Note: the PDK is modified. The flow below ran on ASAP7 with modified .lib files, in which the cells' delays, pin capacitances and power were randomly rescaled. The results are therefore not those of the original ASAP7. The other PDK files (.lef, .gds, wire RC) are unchanged.

--- config.mk ---
export PLATFORM = asap7
export DESIGN_NAME = fifo_ptr_ctrl
export DESIGN_NICKNAME = d
export VERILOG_FILES = /design/src/rtl/fifo_ptr_ctrl.sv
export SDC_FILE = /design/constraint.sdc
export NUM_CORES = 1
export LEC_CHECK = 0
export ABC_AREA = 1
export BC_NLDM_LIB_FILES = /design/modified/asap7sc7p5t_AO_RVT_FF_nldm_211120.lib /design/modified/asap7sc7p5t_INVBUF_RVT_FF_nldm_220122.lib /design/modified/asap7sc7p5t_OA_RVT_FF_nldm_211120.lib /design/modified/asap7sc7p5t_SIMPLE_RVT_FF_nldm_211120.lib /design/modified/asap7sc7p5t_SEQ_RVT_FF_nldm_220123.lib
export BUFFER_PORTS_ARGS = -buffer_cell BUFx3_ASAP7_75t_R
export CAP_MARGIN = 20
export CORE_MARGIN = 1
export CORE_UTILIZATION = 50
export CORNER = BC
export CTS_BUF_LIST = BUFx4_ASAP7_75t_R
export DETAILED_ROUTE_END_ITERATION = 7
export GPL_ROUTABILITY_DRIVEN = 0
export GPL_TIMING_DRIVEN = 0
export PLACE_DENSITY_LB_ADDON = 0.15
export SLEW_MARGIN = 20
export SYNTH_ARGS = -nofsm -noshare
export SYNTH_HDL_FRONTEND = slang
export SYNTH_SLANG_ARGS = --single-unit
--- constraint.sdc ---
# times in ps, capacitances in fF
create_clock -name clock -period 250 [get_ports clock]
set_clock_uncertainty 15 [all_clocks]
set_input_delay 12.5 -clock clock [delete_from_list [all_inputs] [get_ports clock]]
set_output_delay 12.5 -clock clock [all_outputs]
set_load 3 [all_outputs]
--- src/rtl/fifo_ptr_ctrl.sv ---
// FIFO pointer controller: synchronises asynchronous write/read requests,
// drives RAM enables/addresses, tracks occupancy, status and sticky errors.
module fifo_ptr_ctrl #(
  parameter int unsigned ADDR_W    = 6,
  parameter int unsigned AF_LEVEL  = (1 << ADDR_W) - 4,
  parameter int unsigned AE_LEVEL  = 4,
  parameter int unsigned STEP_MODE = 1
) (
  input  logic              clock,
  input  logic              reset,
  input  logic              wr_req,
  input  logic              rd_req,
  input  logic              flush,
  input  logic              clr_err,
  output logic              we,
  output logic              re,
  output logic [ADDR_W-1:0] waddr,
  output logic [ADDR_W-1:0] raddr,
  output logic [ADDR_W:0]   count,
  output logic              full,
  output logic              empty,
  output logic              almost_full,
  output logic              almost_empty,
  output logic              overflow,
  output logic              underflow
);

  localparam int unsigned CNT_W = ADDR_W + 1;
  localparam int unsigned DEPTH = 1 << ADDR_W;
  localparam logic [CNT_W-1:0] DEPTH_C = CNT_W'(DEPTH);
  localparam logic [CNT_W-1:0] AF_C    = CNT_W'(AF_LEVEL);
  localparam logic [CNT_W-1:0] AE_C    = CNT_W'(AE_LEVEL);

  typedef enum logic [1:0] {
    ST_IDLE  = 2'd0,
    ST_WRITE = 2'd1,
    ST_READ  = 2'd2,
    ST_RDWR  = 2'd3
  } state_e;

  logic              wr_s1_q, wr_s2_q, wr_s3_q;
  logic              rd_s1_q, rd_s2_q, rd_s3_q;
  logic              wr_s1_d, wr_s2_d, wr_s3_d;
  logic              rd_s1_d, rd_s2_d, rd_s3_d;
  logic [ADDR_W-1:0] wptr_q, wptr_d;
  logic [ADDR_W-1:0] rptr_q, rptr_d;
  logic [CNT_W-1:0]  count_q, count_d;
  logic              overflow_q, overflow_d;
  logic              underflow_q, underflow_d;
  state_e            state_q, state_d;

  logic              wr_op, rd_op, rd_acc;

  // Status flags decoded from the registered occupancy only
  assign full         = (count_q == DEPTH_C);
  assign empty        = (count_q == '0);
  assign almost_full  = (count_q >= AF_C);
  assign almost_empty = (count_q <= AE_C);

  assign count     = count_q;
  assign waddr     = wptr_q;
  assign raddr     = rptr_q;
  assign overflow  = overflow_q;
  assign underflow = underflow_q;

  // Operation strobes and RAM enables; flush suppresses both enables
  always_comb begin
    wr_op  = 1'b0;
    rd_op  = 1'b0;
    rd_acc = 1'b0;
    we     = 1'b0;
    re     = 1'b0;
    if (STEP_MODE != 0) begin
      wr_op = wr_s2_q & ~wr_s3_q;
      rd_op = rd_s2_q & ~rd_s3_q;
    end else begin
      wr_op = wr_s2_q;
      rd_op = rd_s2_q;
    end
    rd_acc = rd_op & ~empty & ~flush;
    re     = rd_acc;
    we     = wr_op & (~full | rd_acc) & ~flush;
  end

  // Next-state for synchronisers, pointers, occupancy and sticky errors
  always_comb begin
    wr_s1_d     = wr_req;
    wr_s2_d     = wr_s1_q;
    wr_s3_d     = wr_s2_q;
    rd_s1_d     = rd_req;
    rd_s2_d     = rd_s1_q;
    rd_s3_d     = rd_s2_q;
    wptr_d      = wptr_q;
    rptr_d      = rptr_q;
    count_d     = count_q;
    overflow_d  = overflow_q & ~clr_err;
    underflow_d = underflow_q & ~clr_err;
    if (flush) begin
      wptr_d  = '0;
      rptr_d  = '0;
      count_d = '0;
    end else begin
      if (we) wptr_d = wptr_q + ADDR_W'(1);
      if (re) rptr_d = rptr_q + ADDR_W'(1);
      if (we && !re) begin
        count_d = count_q + CNT_W'(1);
      end else if (re && !we) begin
        count_d = count_q - CNT_W'(1);
      end
      // A new error wins over a clear in the same cycle
      if (wr_op && !we) overflow_d = 1'b1;
      if (rd_op && !re) underflow_d = 1'b1;
    end
  end

  // Debug FSM: records which operations were accepted last cycle
  always_comb begin
    state_d = ST_IDLE;
    case (state_q)
      ST_IDLE, ST_WRITE, ST_READ, ST_RDWR: begin
        if (we && re) begin
          state_d = ST_RDWR;
        end else if (we) begin
          state_d = ST_WRITE;
        end else if (re) begin
          state_d = ST_READ;
        end else begin
          state_d = ST_IDLE;
        end
      end
      default: state_d = ST_IDLE;
    endcase
  end

  // State registers with asynchronous reset
  always_ff @(posedge clock or posedge reset) begin
    if (reset) begin
      wr_s1_q     <= 1'b0;
      wr_s2_q     <= 1'b0;
      wr_s3_q     <= 1'b0;
      rd_s1_q     <= 1'b0;
      rd_s2_q     <= 1'b0;
      rd_s3_q     <= 1'b0;
      wptr_q      <= '0;
      rptr_q      <= '0;
      count_q     <= '0;
      overflow_q  <= 1'b0;
      underflow_q <= 1'b0;
      state_q     <= ST_IDLE;
    end else begin
      wr_s1_q     <= wr_s1_d;
      wr_s2_q     <= wr_s2_d;
      wr_s3_q     <= wr_s3_d;
      rd_s1_q     <= rd_s1_d;
      rd_s2_q     <= rd_s2_d;
      rd_s3_q     <= rd_s3_d;
      wptr_q      <= wptr_d;
      rptr_q      <= rptr_d;
      count_q     <= count_d;
      overflow_q  <= overflow_d;
      underflow_q <= underflow_d;
      state_q     <= state_d;
    end
  end

endmodule
--- asap7_excerpts/config.mk ---
# From asap7/config.mk (excerpt)
# A value set with ?= is a default, which the design's own settings replace.
export DONT_USE_CELLS          = *x1p*_ASAP7* *xp*_ASAP7*
export DONT_USE_CELLS          += SDF* ICG*
export PLACE_DENSITY ?= 0.60
export MIN_ROUTING_LAYER       ?= M2
export MIN_CLK_ROUTING_LAYER   ?= M4
export MAX_ROUTING_LAYER       ?= M7
--- asap7_excerpts/tech.lef ---
# From asap7/lef/asap7_tech_1x_201209.lef (excerpt)
LAYER M1
  TYPE ROUTING ;
  DIRECTION VERTICAL ;
  PITCH 0.036 ;
  WIDTH 0.018 ;
END M1
LAYER M2
  TYPE ROUTING ;
  DIRECTION HORIZONTAL ;
  WIDTH 0.018 ;
  PITCH 0.045 0.036 ;
END M2
LAYER M3
  TYPE ROUTING ;
  DIRECTION VERTICAL ;
  PITCH 0.036 ;
  WIDTH 0.018 ;
END M3
LAYER M4
  TYPE ROUTING ;
  DIRECTION HORIZONTAL ;
  PITCH 0.048 ;
  WIDTH 0.024 ;
END M4
LAYER M5
  TYPE ROUTING ;
  DIRECTION VERTICAL ;
  PITCH 0.048 ;
  WIDTH 0.024 ;
END M5
LAYER M6
  TYPE ROUTING ;
  DIRECTION HORIZONTAL ;
  PITCH 0.064 ;
  WIDTH 0.032 ;
END M6
LAYER M7
  TYPE ROUTING ;
  DIRECTION VERTICAL ;
  PITCH 0.064 ;
  WIDTH 0.032 ;
  TYPE ROUTING ;
  DIRECTION VERTICAL ;
END M7
# From asap7/lef/asap7sc7p5t_28_R_1x_220121a.lef (excerpt)
SITE asap7sc7p5t
  CLASS CORE ;
  SIZE 0.054 BY 0.270 ;
END asap7sc7p5t
--- asap7_excerpts/setRC.tcl ---
# From asap7/setRC.tcl (excerpt)
# kohm/um and fF/um, for estimates until the routed wires are extracted.
set_layer_rc -layer M2 -resistance 4.62311E-02 -capacitance 1.84542E-01
set_layer_rc -layer M3 -resistance 3.63251E-02 -capacitance 1.53955E-01
set_layer_rc -layer M4 -resistance 2.03083E-02 -capacitance 1.89434E-01
set_layer_rc -layer M5 -resistance 1.93005E-02 -capacitance 1.71593E-01
set_layer_rc -layer M6 -resistance 1.18619E-02 -capacitance 1.76146E-01
set_layer_rc -layer M7 -resistance 1.25311E-02 -capacitance 1.47030E-01
set_wire_rc -signal -resistance 3.23151E-02 -capacitance 1.73323E-01
set_wire_rc -clock -resistance 5.13971E-02 -capacitance 1.44549E-01
--- asap7_excerpts/modified/cells.lib ---
/* Modified .lib (not the original ASAP7 values) */
/* Excerpt of the modified library that the flow read. Cells: for some kinds of gate, the type with
   the most instances after synthesis of the first run. It also covers part of the worst setup path
   after synthesis of the first run. Some of that path's arcs have their delay table, with only the
   index points near the path's slews and loads. Where several tables fit an arc's edges, the
   slowest sets its delay; tables that set no delay on this path are left out. Further tables are
   examples, with their first few index points only. All files have the units and conditions of the
   first. Other cells, attributes and tables are omitted. */
/* /design/modified/asap7sc7p5t_AO_RVT_FF_nldm_211120.lib (modified) */
library (asap7sc7p5t_AO_RVT_FF_nldm_211120) {
  delay_model : table_lookup;
  capacitive_load_unit (1,ff);
  leakage_power_unit : "1pW";
  time_unit : "1ps";
  voltage_unit : "1V";
  input_threshold_pct_fall : 50;
  input_threshold_pct_rise : 50;
  nom_voltage : 0.77;
  output_threshold_pct_fall : 50;
  output_threshold_pct_rise : 50;
  slew_lower_threshold_pct_fall : 10;
  slew_lower_threshold_pct_rise : 10;
  slew_upper_threshold_pct_fall : 90;
  slew_upper_threshold_pct_rise : 90;
  lu_table_template (delay_template_7x7_x1) {
    variable_1 : input_net_transition;
    variable_2 : total_output_net_capacitance;
  }
  cell (AO21x1_ASAP7_75t_R) {
    area : 0.08748;
    leakage_power () {
      value : 200.937;
    }
    pin (Y) {
      direction : output;
      function : "(A1 * A2) + (B)";
      max_capacitance : 46.08;
    }
    pin (A1) {
      direction : input;
      capacitance : 0.527007;
    }
    pin (A2) {
      direction : input;
      capacitance : 0.539047;
    }
    pin (B) {
      direction : input;
      capacitance : 0.539294;
    }
  }
  cell (AOI21x1_ASAP7_75t_R) {
    area : 0.11664;
    pin (Y) {
      direction : output;
      function : "(!A1 * !B) + (!A2 * !B)";
      max_capacitance : 23.04;
      timing () {
        related_pin : "A2";
        timing_sense : negative_unate;
        timing_type : combinational;
        cell_fall (delay_template_7x7_x1) {
          index_1 ("10, 20");
          index_2 ("0.72, 1.44, 2.88");
          values ( \
            "5.5433, 6.81004, 9.16224", \
            "6.6056, 8.03752, 10.6463" \
          );
        }
      }
    }
    pin (A1) {
      direction : input;
      capacitance : 1.05382;
    }
    pin (A2) {
      direction : input;
      capacitance : 0.926304;
    }
    pin (B) {
      direction : input;
      capacitance : 1.05538;
    }
  }
}
/* /design/modified/asap7sc7p5t_INVBUF_RVT_FF_nldm_220122.lib (modified) */
library (asap7sc7p5t_INVBUF_RVT_FF_nldm_211120) {
  lu_table_template (delay_template_7x7_x1) {
    variable_1 : input_net_transition;
    variable_2 : total_output_net_capacitance;
  }
  power_lut_template (power_template_7x7_x1) {
    variable_1 : input_transition_time;
    variable_2 : total_output_net_capacitance;
  }
  cell (BUFx12f_ASAP7_75t_R) {
    area : 0.26244;
    leakage_power () {
      value : 756.697;
    }
    pin (Y) {
      direction : output;
      function : "A";
      max_capacitance : 368.64;
      timing () {
        related_pin : "A";
        timing_sense : positive_unate;
        timing_type : combinational;
        cell_rise (delay_template_7x7_x1) {
          index_1 ("5, 10, 20");
          index_2 ("5.76, 11.52, 23.04");
          values ( \
            "14.0057, 16.2184, 20.0441", \
            "15.8152, 18.023, 21.8454", \
            "18.7762, 21.0095, 24.848" \
          );
        }
      }
    }
    pin (A) {
      direction : input;
      capacitance : 2.78387;
    }
  }
  cell (INVx1_ASAP7_75t_R) {
    area : 0.04374;
    leakage_power () {
      value : 46.315;
    }
    pin (Y) {
      direction : output;
      function : "!A";
      max_capacitance : 46.08;
      timing () {
        related_pin : "A";
        timing_sense : negative_unate;
        timing_type : combinational;
        cell_rise (delay_template_7x7_x1) {
          index_1 ("10, 20");
          index_2 ("0.72, 1.44, 2.88");
          values ( \
            "6.41468, 8.50924, 12.2106", \
            "8.42575, 11.208, 15.5921" \
          );
        }
      }
      internal_power () {
        related_pin : "A";
        rise_power (power_template_7x7_x1) {
          index_1 ("5, 10");
          index_2 ("0.72, 1.44");
          values ( \
            "0.129575, 0.13345", \
            "0.124758, 0.12709" \
          );
        }
      }
    }
    pin (A) {
      direction : input;
      capacitance : 0.663205;
    }
  }
}
/* /design/modified/asap7sc7p5t_OA_RVT_FF_nldm_211120.lib (modified) */
library (asap7sc7p5t_OA_RVT_FF_nldm_211120) {
  lu_table_template (delay_template_7x7_x1) {
    variable_1 : input_net_transition;
    variable_2 : total_output_net_capacitance;
  }
  power_lut_template (power_template_7x7_x1) {
    variable_1 : input_transition_time;
    variable_2 : total_output_net_capacitance;
  }
  cell (OA21x2_ASAP7_75t_R) {
    area : 0.10206;
    leakage_power () {
      value : 255.729;
    }
    pin (Y) {
      direction : output;
      function : "(A1 * B) + (A2 * B)";
      max_capacitance : 92.16;
      internal_power () {
        related_pin : "B";
        when : "(!A1 * A2)";
        rise_power (power_template_7x7_x1) {
          index_1 ("5, 10, 20");
          index_2 ("1.44, 2.88");
          values ( \
            "0.128238, 0.134173", \
            "0.124753, 0.130294", \
            "0.121944, 0.125909" \
          );
        }
      }
    }
    pin (A1) {
      direction : input;
      capacitance : 0.742028;
    }
    pin (A2) {
      direction : input;
      capacitance : 0.778188;
    }
    pin (B) {
      direction : input;
      capacitance : 0.763585;
    }
  }
  cell (OAI21x1_ASAP7_75t_R) {
    area : 0.11664;
    pin (Y) {
      direction : output;
      function : "(!A1 * !A2) + (!B)";
      max_capacitance : 46.08;
      timing () {
        related_pin : "B";
        timing_sense : negative_unate;
        timing_type : combinational;
        when : "(!A1 * A2)";
        cell_fall (delay_template_7x7_x1) {
          index_1 ("40, 80, 160");
          index_2 ("2.88, 5.76");
          values ( \
            "12.5821, 17.4325", \
            "15.9967, 22.2643", \
            "20.3856, 28.6286" \
          );
        }
      }
    }
    pin (A1) {
      direction : input;
      capacitance : 1.48705;
    }
    pin (A2) {
      direction : input;
      capacitance : 1.2947;
    }
    pin (B) {
      direction : input;
      capacitance : 1.65467;
    }
  }
}
/* /design/modified/asap7sc7p5t_SIMPLE_RVT_FF_nldm_211120.lib (modified) */
library (asap7sc7p5t_SIMPLE_RVT_FF_nldm_250407) {
  lu_table_template (delay_template_7x7) {
    variable_1 : input_net_transition;
    variable_2 : total_output_net_capacitance;
  }
  cell (AND3x1_ASAP7_75t_R) {
    area : 0.08748;
    cell_leakage_power : 79.9581;
    leakage_power () {
      value : 79.9581;
    }
    pin (Y) {
      direction : output;
      function : "(A * B * C)";
      max_capacitance : 46.08;
      timing () {
        related_pin : "A";
        timing_sense : positive_unate;
        timing_type : combinational;
        cell_rise (delay_template_7x7) {
          index_1 ("5, 10, 20");
          index_2 ("0.72, 1.44");
          values ( \
            "16.0344, 18.6404", \
            "17.3127, 19.9042", \
            "19.8466, 22.4517" \
          );
        }
      }
    }
    pin (A) {
      direction : input;
      capacitance : 0.764387;
    }
    pin (B) {
      direction : input;
      capacitance : 0.716563;
    }
    pin (C) {
      direction : input;
      capacitance : 0.755138;
    }
  }
  cell (FAx1_ASAP7_75t_R) {
    area : 0.20412;
    cell_leakage_power : 305.403;
    leakage_power () {
      value : 305.403;
    }
    pin (CON) {
      direction : output;
      function : "(!A * !B) + (!A * !CI) + (!B * !CI)";
      max_capacitance : 46.08;
      timing () {
        related_pin : "CI";
        timing_sense : negative_unate;
        timing_type : combinational;
        when : "(!A * B)";
        cell_rise (delay_template_7x7) {
          index_1 ("20, 40");
          index_2 ("1.44, 2.88");
          values ( \
            "22.7466, 30.6854", \
            "28.8783, 37.2893" \
          );
        }
      }
    }
    pin (SN) {
      direction : output;
      function : "(A * B * !CI) + (A * !B * CI) + (!A * B * CI) + (!A * !B * !CI)";
      max_capacitance : 46.08;
    }
    pin (A) {
      direction : input;
      capacitance : 2.20674;
    }
    pin (B) {
      direction : input;
      capacitance : 2.42134;
    }
    pin (CI) {
      direction : input;
      capacitance : 1.78339;
    }
  }
  cell (NAND2x1_ASAP7_75t_R) {
    area : 0.08748;
    cell_leakage_power : 118.297;
    leakage_power () {
      value : 118.297;
    }
    pin (Y) {
      direction : output;
      function : "(!A) + (!B)";
      max_capacitance : 46.08;
      timing () {
        related_pin : "B";
        timing_sense : negative_unate;
        timing_type : combinational;
        cell_rise (delay_template_7x7) {
          index_1 ("10, 20, 40, 80");
          index_2 ("0.72, 1.44, 2.88");
          values ( \
            "8.74033, 11.1064, 15.557", \
            "11.2517, 14.3808, 19.3366", \
            "14.9293, 19.0288, 25.5348", \
            "20.4396, 25.8375, 34.3663" \
          );
        }
      }
    }
    pin (A) {
      direction : input;
      capacitance : 1.00345;
    }
    pin (B) {
      direction : input;
      capacitance : 1.00491;
    }
  }
  cell (NOR2x1_ASAP7_75t_R) {
    area : 0.08748;
    cell_leakage_power : 58.2586;
    leakage_power () {
      value : 58.2586;
    }
    pin (Y) {
      direction : output;
      function : "(!A * !B)";
      max_capacitance : 46.08;
    }
    pin (A) {
      direction : input;
      capacitance : 1.30733;
    }
    pin (B) {
      direction : input;
      capacitance : 1.32503;
    }
  }
  cell (NOR2x2_ASAP7_75t_R) {
    area : 0.1458;
    pin (Y) {
      direction : output;
      function : "(!A * !B)";
      max_capacitance : 92.16;
      timing () {
        related_pin : "A";
        timing_sense : negative_unate;
        timing_type : combinational;
        cell_fall (delay_template_7x7) {
          index_1 ("20, 40, 80");
          index_2 ("2.88, 5.76, 11.52");
          values ( \
            "12.4992, 16.2124, 22.7957", \
            "16.1362, 20.9541, 28.791", \
            "20.9776, 27.3175, 37.5947" \
          );
        }
      }
    }
    pin (A) {
      direction : input;
      capacitance : 2.52997;
    }
    pin (B) {
      direction : input;
      capacitance : 2.6719;
    }
  }
  cell (OR2x2_ASAP7_75t_R) {
    area : 0.08748;
    cell_leakage_power : 240.298;
    leakage_power () {
      value : 240.298;
    }
    pin (Y) {
      direction : output;
      function : "(A) + (B)";
      max_capacitance : 92.16;
      timing () {
        related_pin : "A";
        timing_sense : positive_unate;
        timing_type : combinational;
        cell_rise (delay_template_7x7) {
          index_1 ("5, 10");
          index_2 ("1.44, 2.88, 5.76");
          values ( \
            "11.2841, 13.1448, 16.425", \
            "12.5171, 14.3729, 17.6592" \
          );
        }
      }
    }
    pin (A) {
      direction : input;
      capacitance : 0.620049;
    }
    pin (B) {
      direction : input;
      capacitance : 0.617805;
    }
  }
  cell (TIEHIx1_ASAP7_75t_R) {
    area : 0.04374;
    cell_leakage_power : 1.04646;
    leakage_power () {
      value : 1.04646;
    }
    pin (H) {
      direction : output;
      function : "1";
    }
  }
}
/* /design/modified/asap7sc7p5t_SEQ_RVT_FF_nldm_220123.lib (modified) */
library (asap7sc7p5t_SEQ_RVT_FF_nldm_220123) {
  lu_table_template (delay_template_7x7) {
    variable_1 : input_net_transition;
    variable_2 : total_output_net_capacitance;
  }
  power_lut_template (passive_power_template_7x1) {
    variable_1 : input_transition_time;
  }
  cell (DFFASRHQNx1_ASAP7_75t_R) {
    area : 0.37908;
    leakage_power () {
      value : 396.596;
    }
    pin (QN) {
      direction : output;
      function : "IQN";
      max_capacitance : 46.08;
      timing () {
        related_pin : "CLK";
        timing_sense : non_unate;
        timing_type : rising_edge;
        cell_fall (delay_template_7x7) {
          index_1 ("5, 10");
          index_2 ("5.76, 11.52");
          values ( \
            "57.5177, 73.3642", \
            "59.0834, 74.9293" \
          );
        }
      }
    }
    pin (CLK) {
      direction : input;
      capacitance : 0.447805;
      internal_power () {
        when : "(!D * !RESETN * !SETN * !QN)";
        rise_power (passive_power_template_7x1) {
          index_1 ("5, 10");
          values ( \
            "0.177285, 0.17472" \
          );
        }
      }
    }
    pin (D) {
      direction : input;
      capacitance : 0.554852;
    }
    pin (RESETN) {
      direction : input;
      capacitance : 0.714589;
    }
    pin (SETN) {
      direction : input;
      capacitance : 1.03637;
    }
    ff (IQN,IQNN) {
      clear : "!SETN";
      clocked_on : "CLK";
      next_state : "!D";
      preset : "!RESETN";
    }
  }
}
# results with the modified .lib
# ---- Cells and area after synthesis of the first run, for the excerpt's cell types
# cell_type n total_area_um2
set synth_cell_usage {}
lappend synth_cell_usage {INVx1 38 1.662}
lappend synth_cell_usage {DFFASRHQNx1 27 10.235}
lappend synth_cell_usage {OA21x2 16 1.633}
lappend synth_cell_usage {NOR2x1 13 1.137}
lappend synth_cell_usage {AO21x1 12 1.050}
lappend synth_cell_usage {AND3x1 11 0.962}
lappend synth_cell_usage {NAND2x1 9 0.787}
lappend synth_cell_usage {OAI21x1 8 0.933}
lappend synth_cell_usage {NOR2x2 6 0.875}
lappend synth_cell_usage {AOI21x1 4 0.467}
lappend synth_cell_usage {OR2x2 3 0.262}
lappend synth_cell_usage {BUFx12f 2 0.525}
lappend synth_cell_usage {FAx1 1 0.204}
lappend synth_cell_usage {TIEHIx1 1 0.044}
lappend synth_cell_usage {{types not in the excerpt (17)} 36 4.549}
lappend synth_cell_usage {{all cells} 187 25.325}

# ---- Slew, load and delay along the worst setup path after synthesis of the first run
# No wires, ideal clock.
dict set report synth_path_start {
  path_type {flip-flop to flip-flop}
  launch_clk_at_ps 0.0
}
# cell_type pins edge_in_out in_slew_ps output_load_fF cell_delay_ps t_out_ps
set synth_path_arcs {}
lappend synth_path_arcs {DFFASRHQNx1 {CLK -> QN} {rise -> fall} 0.0 6.46 57.9 57.9}
lappend synth_path_arcs {NAND2x1 {B -> Y} {fall -> rise} 44.5 2.65 25.5 83.3}
lappend synth_path_arcs {NOR2x1 {B -> Y} {rise -> fall} 30.3 2.34 15.4 98.7}
lappend synth_path_arcs {AOI21x1 {A2 -> Y} {fall -> rise} 21.4 5.23 18.5 117.2}
lappend synth_path_arcs {NOR2x2 {A -> Y} {rise -> fall} 29.0 10.01 23.6 140.8}
lappend synth_path_arcs {FAx1 {CI -> CON} {fall -> rise} 31.3 2.39 31.6 172.4}
lappend synth_path_arcs {OAI21x1 {B -> Y} {rise -> fall} 49.7 3.35 14.3 186.7}
lappend synth_path_arcs {INVx1 {A -> Y} {fall -> rise} 18.3 0.93 8.8 195.5}
lappend synth_path_arcs {AOI21x1 {A2 -> Y} {rise -> fall} 10.5 1.75 7.4 202.9}
lappend synth_path_arcs {NAND2x1 {B -> Y} {fall -> rise} 10.4 0.55 8.3 211.2}
lappend synth_path_arcs {AO22x2 {B2 -> Y} {rise -> rise} 10.4 0.55 12.6 223.8}
dict set report synth_path_end {
  arrival_time_ps 223.8
  required_ps 220.1
  slack_ps -3.7
}

# results with the modified .lib
==> results of run 1 <==
## final timing paths
kind                                   to  slack, ps  cells after the start
worst max-delay path             count[4]          7                     10
worst min-delay path            underflow          3                      6
worst max register to register   count[4]          7                     10
worst min register to register    wr_s2_q         17                      1
max in group asynchronous        count[4]        184                      4
min in group asynchronous         rd_s1_q         11                      4
## worst reg2reg max path, stage by stage, from the launching register on
cell and delay (ps):
DFFASRHQNx1 52, NAND2x1 22, NOR2x2 16, AOI21x1 19, NOR2x2 20, FAx1 32, OAI21x1 17, INVx2 9
AOI21x1 8, NAND2x1 11, AO22x2 12
## layout by cell type, fill, tap and decap left out, types with 3 or more instances in the layout
| master | instances |
|---|---|
| BUFx3 | 48 |
| INVx1 | 37 |
| DFFASRHQNx1 | 27 |
| TIEHIx1 | 27 |
| OA21x2 | 16 |
| BUFx2 | 16 |
| NOR2x1 | 13 |
| AO21x1 | 12 |
| AND3x1 | 11 |
| NAND2x1 | 9 |
| OAI21x1 | 8 |
| NOR2x2 | 6 |
| AOI211x1 | 6 |
| INVx2 | 5 |
| AND2x2 | 5 |
| AOI21x1 | 4 |
| OR2x2 | 3 |
| AO22x2 | 3 |
| BUFx4 | 3 |
## per-stage QoR
stage | setup TNS, ps | setup slack (ps)
floorplan | -3.134 | -3.134
global placement | -62.55 | -17.04
detailed placement | -64.79 | -17.88
CTS | 0 | 0.7216
global route | -1.814 | -1.814
finish | 0 | 7.195
## registers in the layout, indices dropped and copies added (netlist names)
| register | cells |
|---|---|
| waddr | 6 |
| overflow | 1 |
| wr_s2_q | 1 |
| raddr | 6 |
| underflow | 1 |
| wr_s3_q | 1 |
| wr_s1_q | 1 |
| rd_s2_q | 1 |
| rd_s1_q | 1 |
| count | 7 |
| rd_s3_q | 1 |
## power by group
| group | total, mW | internal [mW] | switching (mW) |
|---|---|---|---|
| registers | 0.0934 | 0.0753 | 0.0181 |
| logic | 0.371 | 0.116 | 0.255 |
| clock network | 0.0666 | 0.0167 | 0.0498 |
| total | 0.531 | 0.208 | 0.323 |
## per-layer routing
layer,vias up,share of wire,GRT usage
M1,760,-,-
M6,0,0,0
M3,87,0.48,0.1452
M4,18,0.080,0.02312
M2,1021,0.40,0.1821
M7,-,0,0
M5,0,0.037,0.02148
## final cells by class
cell class / count / area share
plain buffers: 5 / 0.02321
clock buffers: 3 / 0.009024
clock inverters: 1 / 0.002578
inverters: 44 / 0.06274
multi-input cells: 110 / 0.3588
flip-flops and latches: 27 / 0.3017
well taps: 52 / 0.04469
tie cells: 27 / 0.03481
repair buffers: 64 / 0.1624
## repair_timing
| item | CTS | global route |
|---|---|---|
| gates resized for setup | 0 | 2 |
| hold buffers | 14 | 0 |
| setup buffers | 7 | 12 |
| setup endpoints to repair | 10 | 5 |
| pin swaps | 0 | 11 |
| hold endpoints to repair | 50 | 0 |
## cell families (layout without fill, tap and decap cells)
group / after synthesis / after routing / synth area share
simple gates: 55 / 55 / 0.2234
compound gates: 54 / 54 / 0.2493
buf+inv: 49 / 117 / 0.1134
flops: 27 / 27 / 0.4041
fa+ha+maj: 1 / 1 / 0.008060
other cells: 1 / 27 / 0.001727
==> metrics.md, run 1 <==
| Metric | Value |
|---|---|
| # setup viols final | 0 |
| CTS tree | built |
| Sequential share of the synthesized area | 0.4041 |
| Reg clk slew, reported paths | 25 ps |
| Worst-skew pair later-pin latency | 50 ps |
| Max Freq | 4.119 GHz |
| PortBufs | 31 |
| Placed cell count | 296 |
| DP Wirelength | 332.4 um |
| H-tree levels | 1 |
| Critical path startpoint category | register |
| Vias in the first global route | 1,771 |
| GR Overflow Total | 0 |
| Final #Nets | 289 |
| Final core occ | 0.6832 |
| M3 Routed Length | 233 um |
| Post-route cell area | 33.93 um2 |
| Post-synth cell types | 31 |
| Bufs on Longest Clock Path | 2 |
| Synth top area share | 0.4041 |
| CP max stage cell | DFFASRHQNx1 |
| Diodes inserted | 0 |
| Syn avg cell area | 0.1354 um2 |
| Initial core utilization | 0.5100 |
| Routed WL per cell | 1.468 um |
| Vias | 1,886 |
| Post-synth ARST share | 1.000 |
| Type of the worst setup path | reg2reg |
| Core Area | 49.66 um2 |
| Critical path cell sequence | NAND2x1, NOR2x2, AOI21x1, NOR2x2, FAx1, OAI21x1, INVx2, AOI21x1, NAND2x1, AO22x2 |
| Final Power | 0.5310 mW |
| Crit path max-delay family | simple AND/OR/NAND/NOR gates |
| Yosys top cell by area | DFFASRHQNx1 |
| Fin crit share | 0.9712 |
| M4 WL | 39 um |
| Largest net degree at the start of global routing | 28 |
| Max Cap Viol | 0 |
| Critical Path Max Stage Delay | 52 ps |
| Hold/Removal Path Class | in2reg |
| VDD IR max | 4.247 mV |
| Normalized max-slew margin | 0.5391 |
| GR Util All Layers | 0.07612 |
| Final Hold Fails | 0 |
| Die Y | 9.116 um |
| Cell Area, Placed | 30.69 um2 |
| CP max FO | 7 |
| Max Slew Vio Count | 0 |
| Total iterations of the first detailed-routing run | 3 |
| Run status | finished, final reports clean |
| CP endpoint kind | register |
| Layout fillers | 291 |
| I/O pin total | 33 |
| Post-Syn Area | 25.33 um2 |
| M2 Wirelength | 197 um |
| Iter 0 DRT Violations | 27 |
| First-pass GRT wire length | 792 um |
| Rows | 26 |
| Pwr per Cell Area | 15,650 mW/mm2 |
| Critical path data required time | 275 ps |
| Clock Sinks | 27 |
| Drt drc | 0 |
| Synth Flop Type | DFFASRHQNx1 |
| Area Overhead vs Synth | 33.97% |
| Share of cells above drive strength 1 | 0.4235 |
| Reg area | 10.24 um2 |
| ANT nets after route | 0 |
| Die Wd | 9.116 um |
| Crit path buffers/inverters | 1 |
| Pleak | 30.98 nW |
| Slew at the pin closest to its max-slew limit | 147.5 ps |
| Die footprint | 83.10 um2 |
| RR Startpoint | count[5] |
| Min cycle time layout | 242.8 ps |
| Post-synthesis register bit count | 27 |
| Crit path from | count[5] |
| Most common cell in the netlist | INVx1 |
| Gate Count Post-Synth | 187 |
| Most instantiated cells after synthesis | 38 x INVx1, 27 x DFFASRHQNx1, 16 x OA21x2 |
| Final Non-Filler Cells | 333 |
| Worst hold start | clr_err |
| RSZ-0062 raised after global routing | true |
| Clock root buffer | BUFx4 |
| Worst-case hold slack | 2.790 ps |
| Yosys warns | 1 |
| Critical Path AT | 267 ps |
| Area taken by multi-input logic gates | 12.17 um2 |
| Ranking of synthesized cells by area | DFFASRHQNx1 40%, INVx1 6.6%, OA21x2 6.4% |
| DR vias/cell | 5.664 |
| Num CTS Buffers | 3 |
| Detailed Route WL | 489 um |
Power figures use the tool's default switching activity.
==> inputs of run 2 (changes only) <==
--- a/config.mk
+++ b/config.mk
@@ -16,7 +16,7 @@
 export DETAILED_ROUTE_END_ITERATION = 7
 export GPL_ROUTABILITY_DRIVEN = 0
 export GPL_TIMING_DRIVEN = 0
-export PLACE_DENSITY_LB_ADDON = 0.15
+export PLACE_DENSITY = 0.78
 export SLEW_MARGIN = 20
 export SYNTH_ARGS = -nofsm -noshare
 export SYNTH_HDL_FRONTEND = slang
# results with the modified .lib
==> run 2 against run 1 <==
Against the previous run:
- worst hold slack got worse by 0.51 ps
- via count down 0.58%
- first-iteration DRC count decreased by 37%
- count of clock-buffer cells in the layout did not move
- core utilization is 1.5 points lower
- sequential share of layout area is 0.68 points higher
- clock power is 0.8% lower
- final area shrank 2.2%
- setup slack better by 2.0 ps
- maximum frequency increased by 0.82%
- non-clock buffer count shrank 7
- power down 2.2%
==> metrics.md, run 2 (same netlist as run 1, synthesis figures left out) <==
| Metric | Value |
|---|---|
| Run status | finished, final reports clean |
| H-tree levels | 1 (unchanged) |
| I/O pin total | 33 (unchanged) |
| Worst-skew pair later-pin latency | 49 ps (about the same) |
| # setup viols final | 0 (unchanged) |
| GR Util All Layers | 0.07581 (-0.0003163) |
| Vias | 1,875 (-0.58%) |
| Bufs on Longest Clock Path | 2 (unchanged) |
| Fin crit share | 0.9634 (-0.007854) |
| VDD IR max | 4.697 mV (+11%) |
| Clock root buffer | BUFx4 |
| Switch Pwr | 0.3160 mW (-2.2%) |
| Area Overhead vs Synth | 31.03% |
| Core Area | 49.66 um2 (unchanged) |
| Reg area | 10.24 um2 (unchanged) |
| Type of the worst setup path | reg2out |
| Routed WL per cell | 1.433 um (-2.4%) |
| Die Y | 9.116 um (unchanged) |
| Vias in the first global route | 1,768 (-0.17%) |
| Max Slew Vio Count | 0 (unchanged) |
| Layout fillers | 292 (+0.34%) |
| CTS tree | built |
| DP Wirelength | 338.3 um (+1.8%) |
| Area taken by multi-input logic gates | 12.17 um2 (unchanged) |
| Cell Int Power | 0.2031 mW (-2.2%) |
| Slew at the pin closest to its max-slew limit | 148.6 ps (+1.119 ps) |
| Share of cells above drive strength 1 | 0.4051 (-0.01838) |
| Combinational group share of total power | 0.695 (-0.004) |
| Num CTS Buffers | 3 (unchanged) |
| Critical path startpoint category | register |
| RSZ-0062 raised after global routing | false |
| ANT nets after route | 0 (unchanged) |
| Most frequent cells in the layout | 43 x BUFx3, 38 x INVx1, 27 x DFFASRHQNx1, 27 x TIEHIx1 |
| Critical path cell sequence | NAND2x2, NOR2x2, NAND2x1, OAI21x1, INVx1, BUFx3 |
| CP max stage cell | DFFASRHQNx1 |
| Slack of the critical path | 9.158 ps (+1.964 ps) |
| Largest net degree at the start of global routing | 28 (unchanged) |
| Die Wd | 9.116 um (unchanged) |
| Detailed Route WL | 467 um (-4.5%) |
| Iter 0 DRT Violations | 17 (-37%) |
| First-pass GRT wire length | 777 um (-1.9%) |
| Commonest non-fill, non-tap cell in the layout | BUFx3 |
| Normalized max-slew margin | 0.5356 (-0.003497) |
| Pleak | 29.91 nW (-3.4%) |
| Largest register FFs | 7 (unchanged) |
| Min cycle time layout | 240.8 ps (-1.964 ps) |
| CP endpoint kind | output pin |
| GR Overflow Total | 0 (unchanged) |
| Dpl ws | -17.64 ps (+0.2398 ps) |
| Sw frac | 0.6087 (about the same) |
| Rows | 26 (unchanged) |
| DR vias/cell | 5.752 (+1.6%) |
| Critical path data required time | 223 ps (-52 ps) |
| Total iterations of the first detailed-routing run | 2 (-1) |
| Die footprint | 83.10 um2 (unchanged) |
| Initial core utilization | 0.5100 (unchanged) |
| Critical Path AT | 213 ps (-54 ps) |
| Max Freq | 4.152 GHz (+0.82%) |
| Max Cap Viol | 0 (unchanged) |
| Pwr per Cell Area | 15,640 mW/mm2 (about the same) |
| Final Hold Fails | 0 (unchanged) |
| Reg clk slew, reported paths | 25 ps (about the same) |
| Hold/Removal Path Class | in2reg |
| Clock Sinks | 27 (unchanged) |
| CP max FO | 6 (-1) |
| Diodes inserted | 0 (unchanged) |
| Drt drc | 0 (unchanged) |
| Power share of the clock group | 0.127 (+0.002) |
| Final #Nets | 282 (-2.4%) |
| PortBufs | 31 (unchanged) |
| Critical Path Max Stage Delay | 54 ps (+2 ps) |
| Final Power | 0.5191 mW (-2.2%) |
| Reg power frac | 0.178 (+0.002) |
## run 2: cell count changes in the layout (fill, tap and decap cells not counted), sizes merged
cell / before / now
BUF: 72 / 65
## run 2: layout make-up
| cell class | count | area share |
|---|---|---|
| flip-flops and latches | 27 | 0.3084 |
| inverters | 44 | 0.06371 |
| repair buffers | 57 | 0.1441 |
| clock buffers | 3 | 0.009227 |
| tie cells | 27 | 0.03559 |
| clock inverters | 1 | 0.002636 |
| multi-input cells | 110 | 0.3669 |
| plain buffers | 5 | 0.02373 |
| well taps | 52 | 0.04569 |
## run 2: metal layers
layer / vias to the layer above / global-route usage / wire [um]
M1: 746 / - / -
M2: 1029 / 0.1670 / 176
M3: 76 / 0.1540 / 232
M4: 24 / 0.02210 / 36
M5: 0 / 0.02632 / 22
M6: 0 / 0 / 0
M7: - / 0 / 0
## run 2: stage by stage
stage | util | setup TNS (ps) | cells | instance area (um2) | hold WS, ps
floorplan | - | -3.134 | 213 | 26.46 | -12.67
global placement | 0.6180 | -52.19 | 296 | 30.69 | -0.6660
detailed placement | 0.6180 | -61.02 | 296 | 30.69 | -0.6167
CTS | 0.6588 | 0 | 321 | 32.72 | 1.353
global route | 0.6682 | 0 | 326 | 33.18 | 3.335
finish | 0.6682 | 0 | 326 | 33.18 | 2.276
## run 2: final timing paths
path	slack, ps	depth (start not counted)	to	start
setup / recovery	9	6	we	count[3]
min in group asynchronous	10	4	rd_s1_q	reset
setup reg to reg	9	12	count[5]	count[3]
max in group asynchronous	183	4	count[5]	reset
hold / removal	2	6	underflow	clr_err
hold reg to reg	17	1	wr_s2_q	wr_s1_q
## run 2: critical path, delay by kind of cell, from the launching register on
kind,cells,cell delay (ps)
AO/OA/AOI/OAI,1,11
buffers and inverters,2,44
flip-flops,1,54
AND/OR/NAND/NOR,3,53
## run 2: power groups by stage
stage	Clock, mW	Sequential (mW)	Combinational, mW
2_1_floorplan	0	0.111	0.259
3_3_place_gp	0	0.117	0.309
3_5_place_dp	0	0.117	0.311
4_1_cts	0.0682	0.0922	0.354
5_1_grt	0.0709	0.0934	0.380
6_report	0.0661	0.0922	0.361
## run 2: what timing repair did
item / CTS / global route
setup buffers: 7 / 5
gates cloned: 0 / 0
endpoints found under the setup margin: 10 / 4
hold buffers: 14 / 0
pin swaps: 0 / 4
gates resized for setup: 0 / 1
endpoints found under the hold margin: 50 / 0
==> inputs of run 3 (changes only) <==
--- a/config.mk
+++ b/config.mk
@@ -16,7 +16,7 @@
 export DETAILED_ROUTE_END_ITERATION = 7
 export GPL_ROUTABILITY_DRIVEN = 0
 export GPL_TIMING_DRIVEN = 0
-export PLACE_DENSITY = 0.78
+export PLACE_DENSITY = 0.83
 export SLEW_MARGIN = 20
 export SYNTH_ARGS = -nofsm -noshare
 export SYNTH_HDL_FRONTEND = slang
# results with the modified .lib
==> run 3 against run 2 <==
Against the previous run:
- count of clock-buffer cells in the layout is the same
- sequential share of layout area unchanged
- combinational power barely moved
- sequential cell count did not move
- via count rose by 3.0%
- critical path depth rose by 4
- non-clock buffer count decreased by 1
- die area did not move
- clock power rose by 1%
- maximum frequency decreased by 0.21%
==> metrics.md, run 3 (same netlist as run 1, synthesis figures left out) <==
| Metric | Value |
|---|---|
| Run status | finished, final reports clean |
| Max Cap Viol | 0 (unchanged) |
| DR vias/cell | 5.945 (+3.4%) |
| Largest register FFs | 7 (unchanged) |
| Pwr per Cell Area | 15,660 mW/mm2 (+0.12%) |
| Switch Pwr | 0.3181 mW (+0.65%) |
| Final Non-Filler Cells | 325 (-0.31%) |
| Cell Area, Placed | 30.69 um2 (unchanged) |
| I/O pin total | 33 (unchanged) |
| Combinational group share of total power | 0.694 (about the same) |
| Pleak | 30.12 nW (+0.71%) |
| CP endpoint kind | register |
| GR Util All Layers | 0.07567 (-0.0001326) |
| CP max FO | 10 (+4) |
| Final Power | 0.5197 mW (+0.12%) |
| Routed WL per cell | 1.471 um (+2.7%) |
| Largest net degree at the start of global routing | 28 (unchanged) |
| RR Endpoint | count[2] |
| Critical path startpoint category | register |
| Critical Path AT | 265 ps (+52 ps) |
| CTS tree | built |
| M4 WL | 35 um (-2.8%) |
| Worst-case hold slack | 1.313 ps (-0.9632 ps) |
| PortBufs | 31 (unchanged) |
| H-tree levels | 1 (unchanged) |
| Core Area | 49.66 um2 (unchanged) |
| Worst-skew pair later-pin latency | 50 ps (about the same) |
| Post-route cell area | 33.18 um2 (unchanged) |
| Final core occ | 0.6682 (unchanged) |
| Crit path from | count[3] |
| Area Overhead vs Synth | 31.03% (unchanged) |
| ANT nets after route | 0 (unchanged) |
| Die footprint | 83.10 um2 (unchanged) |
| VDD IR max | 4.509 mV (-4.0%) |
| DP Wirelength | 348.7 um (+3.1%) |
| Drt drc | 0 (unchanged) |
| Total iterations of the first detailed-routing run | 2 (unchanged) |
| FF-to-FF path depth | 10 (-2) |
| Commonest non-fill, non-tap cell in the layout | BUFx3 |
| Die Wd | 9.116 um (unchanged) |
| Iter 0 DRT Violations | 25 (+8) |
| Vias in the first global route | 1,891 (+7.0%) |
| Max Slew Vio Count | 0 (unchanged) |
| Num CTS Buffers | 3 (unchanged) |
| Hold/Removal Path Class | in2reg |
| Vias | 1,932 (+3.0%) |
| Clock root buffer | BUFx4 |
| Reg power frac | 0.177 (about the same) |
| Die Y | 9.116 um (unchanged) |
| Max Freq | 4.143 GHz (-0.21%) |
| Sw frac | 0.6120 (+0.003268) |
| Bufs on Longest Clock Path | 2 (unchanged) |
| Diodes inserted | 0 (unchanged) |
| Power share of the clock group | 0.129 (+0.002) |
| # setup viols final | 0 (unchanged) |
| Share of cells above drive strength 1 | 0.4029 (-0.002179) |
| Crit path to | count[2] |
| RSZ-0062 raised after global routing | false |
| Clock Sinks | 27 (unchanged) |
| Critical path data required time | 274 ps (+51 ps) |
| Most frequent cells in the layout | 41 x BUFx3, 38 x INVx1, 27 x DFFASRHQNx1, 27 x TIEHIx1 |
| RR Startpoint | count[3] |
| Normalized max-slew margin | 0.5262 (-0.009424) |
| Type of the worst setup path | reg2reg |
| Fin crit share | 0.9654 (+0.002014) |
| First-pass GRT wire length | 792 um (+1.9%) |
| M3 Routed Length | 249 um (+7.3%) |
| Final Hold Fails | 0 (unchanged) |
| R2R setup slack | 9 ps (about the same) |
| Rows | 26 (unchanged) |
| Reg clk slew, reported paths | 26 ps (about the same) |
| Min cycle time layout | 241.3 ps (+0.5035 ps) |
| Cell Int Power | 0.2016 mW (-0.72%) |
| M2 Wirelength | 171 um (-2.8%) |
| Slew at the pin closest to its max-slew limit | 151.6 ps (+3.016 ps) |
| Detailed Route WL | 478 um (+2.4%) |
| Placed cell count | 296 (unchanged) |
| Initial core utilization | 0.5100 (unchanged) |
| Final #Nets | 281 (-0.35%) |
| GR Overflow Total | 0 (unchanged) |
run 3: changes by cell type in the layout (fill, tap and decap cells not counted), sizes merged:
cell / change
BUF: -1
run 3: final cells by class:
cell class	instances	area, um2
clock inverters	1	0.08748
well taps	52	1.516
flip-flops and latches	27	10.24
clock buffers	3	0.3062
repair buffers	56	4.753
tie cells	27	1.181
inverters	44	2.114
fillers	272	16.48
multi-input cells	110	12.17
plain buffers	5	0.8165
run 3: metrics by stage:
step / setup TNS [ps] / worst slack [ps]
after floorplan: -3.134 / -3.134
after global placement: -49.04 / -14.47
after detailed placement: -62.72 / -17.21
after CTS: 0 / 2.597
after global routing: 0 / 0.4213
final: 0 / 8.655
run 3: worst max-delay path, cell delays in order, from the launching register on:
cell and delay (ps):
DFFASRHQNx1 54, NAND2x2 20, NOR2x2 15, AOI21x1 19, BUFx12f 23, NOR2x2 11
NOR2x2 12, NOR2x2 16, NOR2x2 18, OA21x2 12, AO22x2 12
run 3: timing repair:
action / in CTS / in global routing
setup buffers: 7 / 4
pin swaps: 0 / 4
hold endpoints to repair: 50 / 0
hold buffers: 14 / 0
setup endpoints to repair: 11 / 4
resized for setup: 0 / 2
run 3: metal layers:
metal,part of all wire,global-route usage,vias up
M7,0,0,-
M1,-,-,744
M5,0.044,0.02363,0
M6,0,0,0
M3,0.52,0.1631,79
M4,0.073,0.02004,25
M2,0.36,0.1594,1084
run 3: worst min path at each step:
stage | from | end | slack, ps | cells after the start
after global placement | rd_req | rd_s1_q | -0.7 | 1
after floorplan | rd_req | rd_s1_q | -13 | 0
after global routing | clr_err | underflow | 1 | 6
after detailed placement | wr_req | wr_s1_q | -0.6 | 1
final | clr_err | underflow | 1 | 6
after CTS | clr_err | underflow | 0.7 | 6
run 3: power by group through the flow:
stage	sequential [mW]	clock [mW]	combinational (mW)
after floorplan	0.111	0	0.259
after global placement	0.117	0	0.307
after detailed placement	0.117	0	0.311
after CTS	0.0923	0.0685	0.355
after global routing	0.0938	0.0720	0.376
final	0.0922	0.0669	0.361
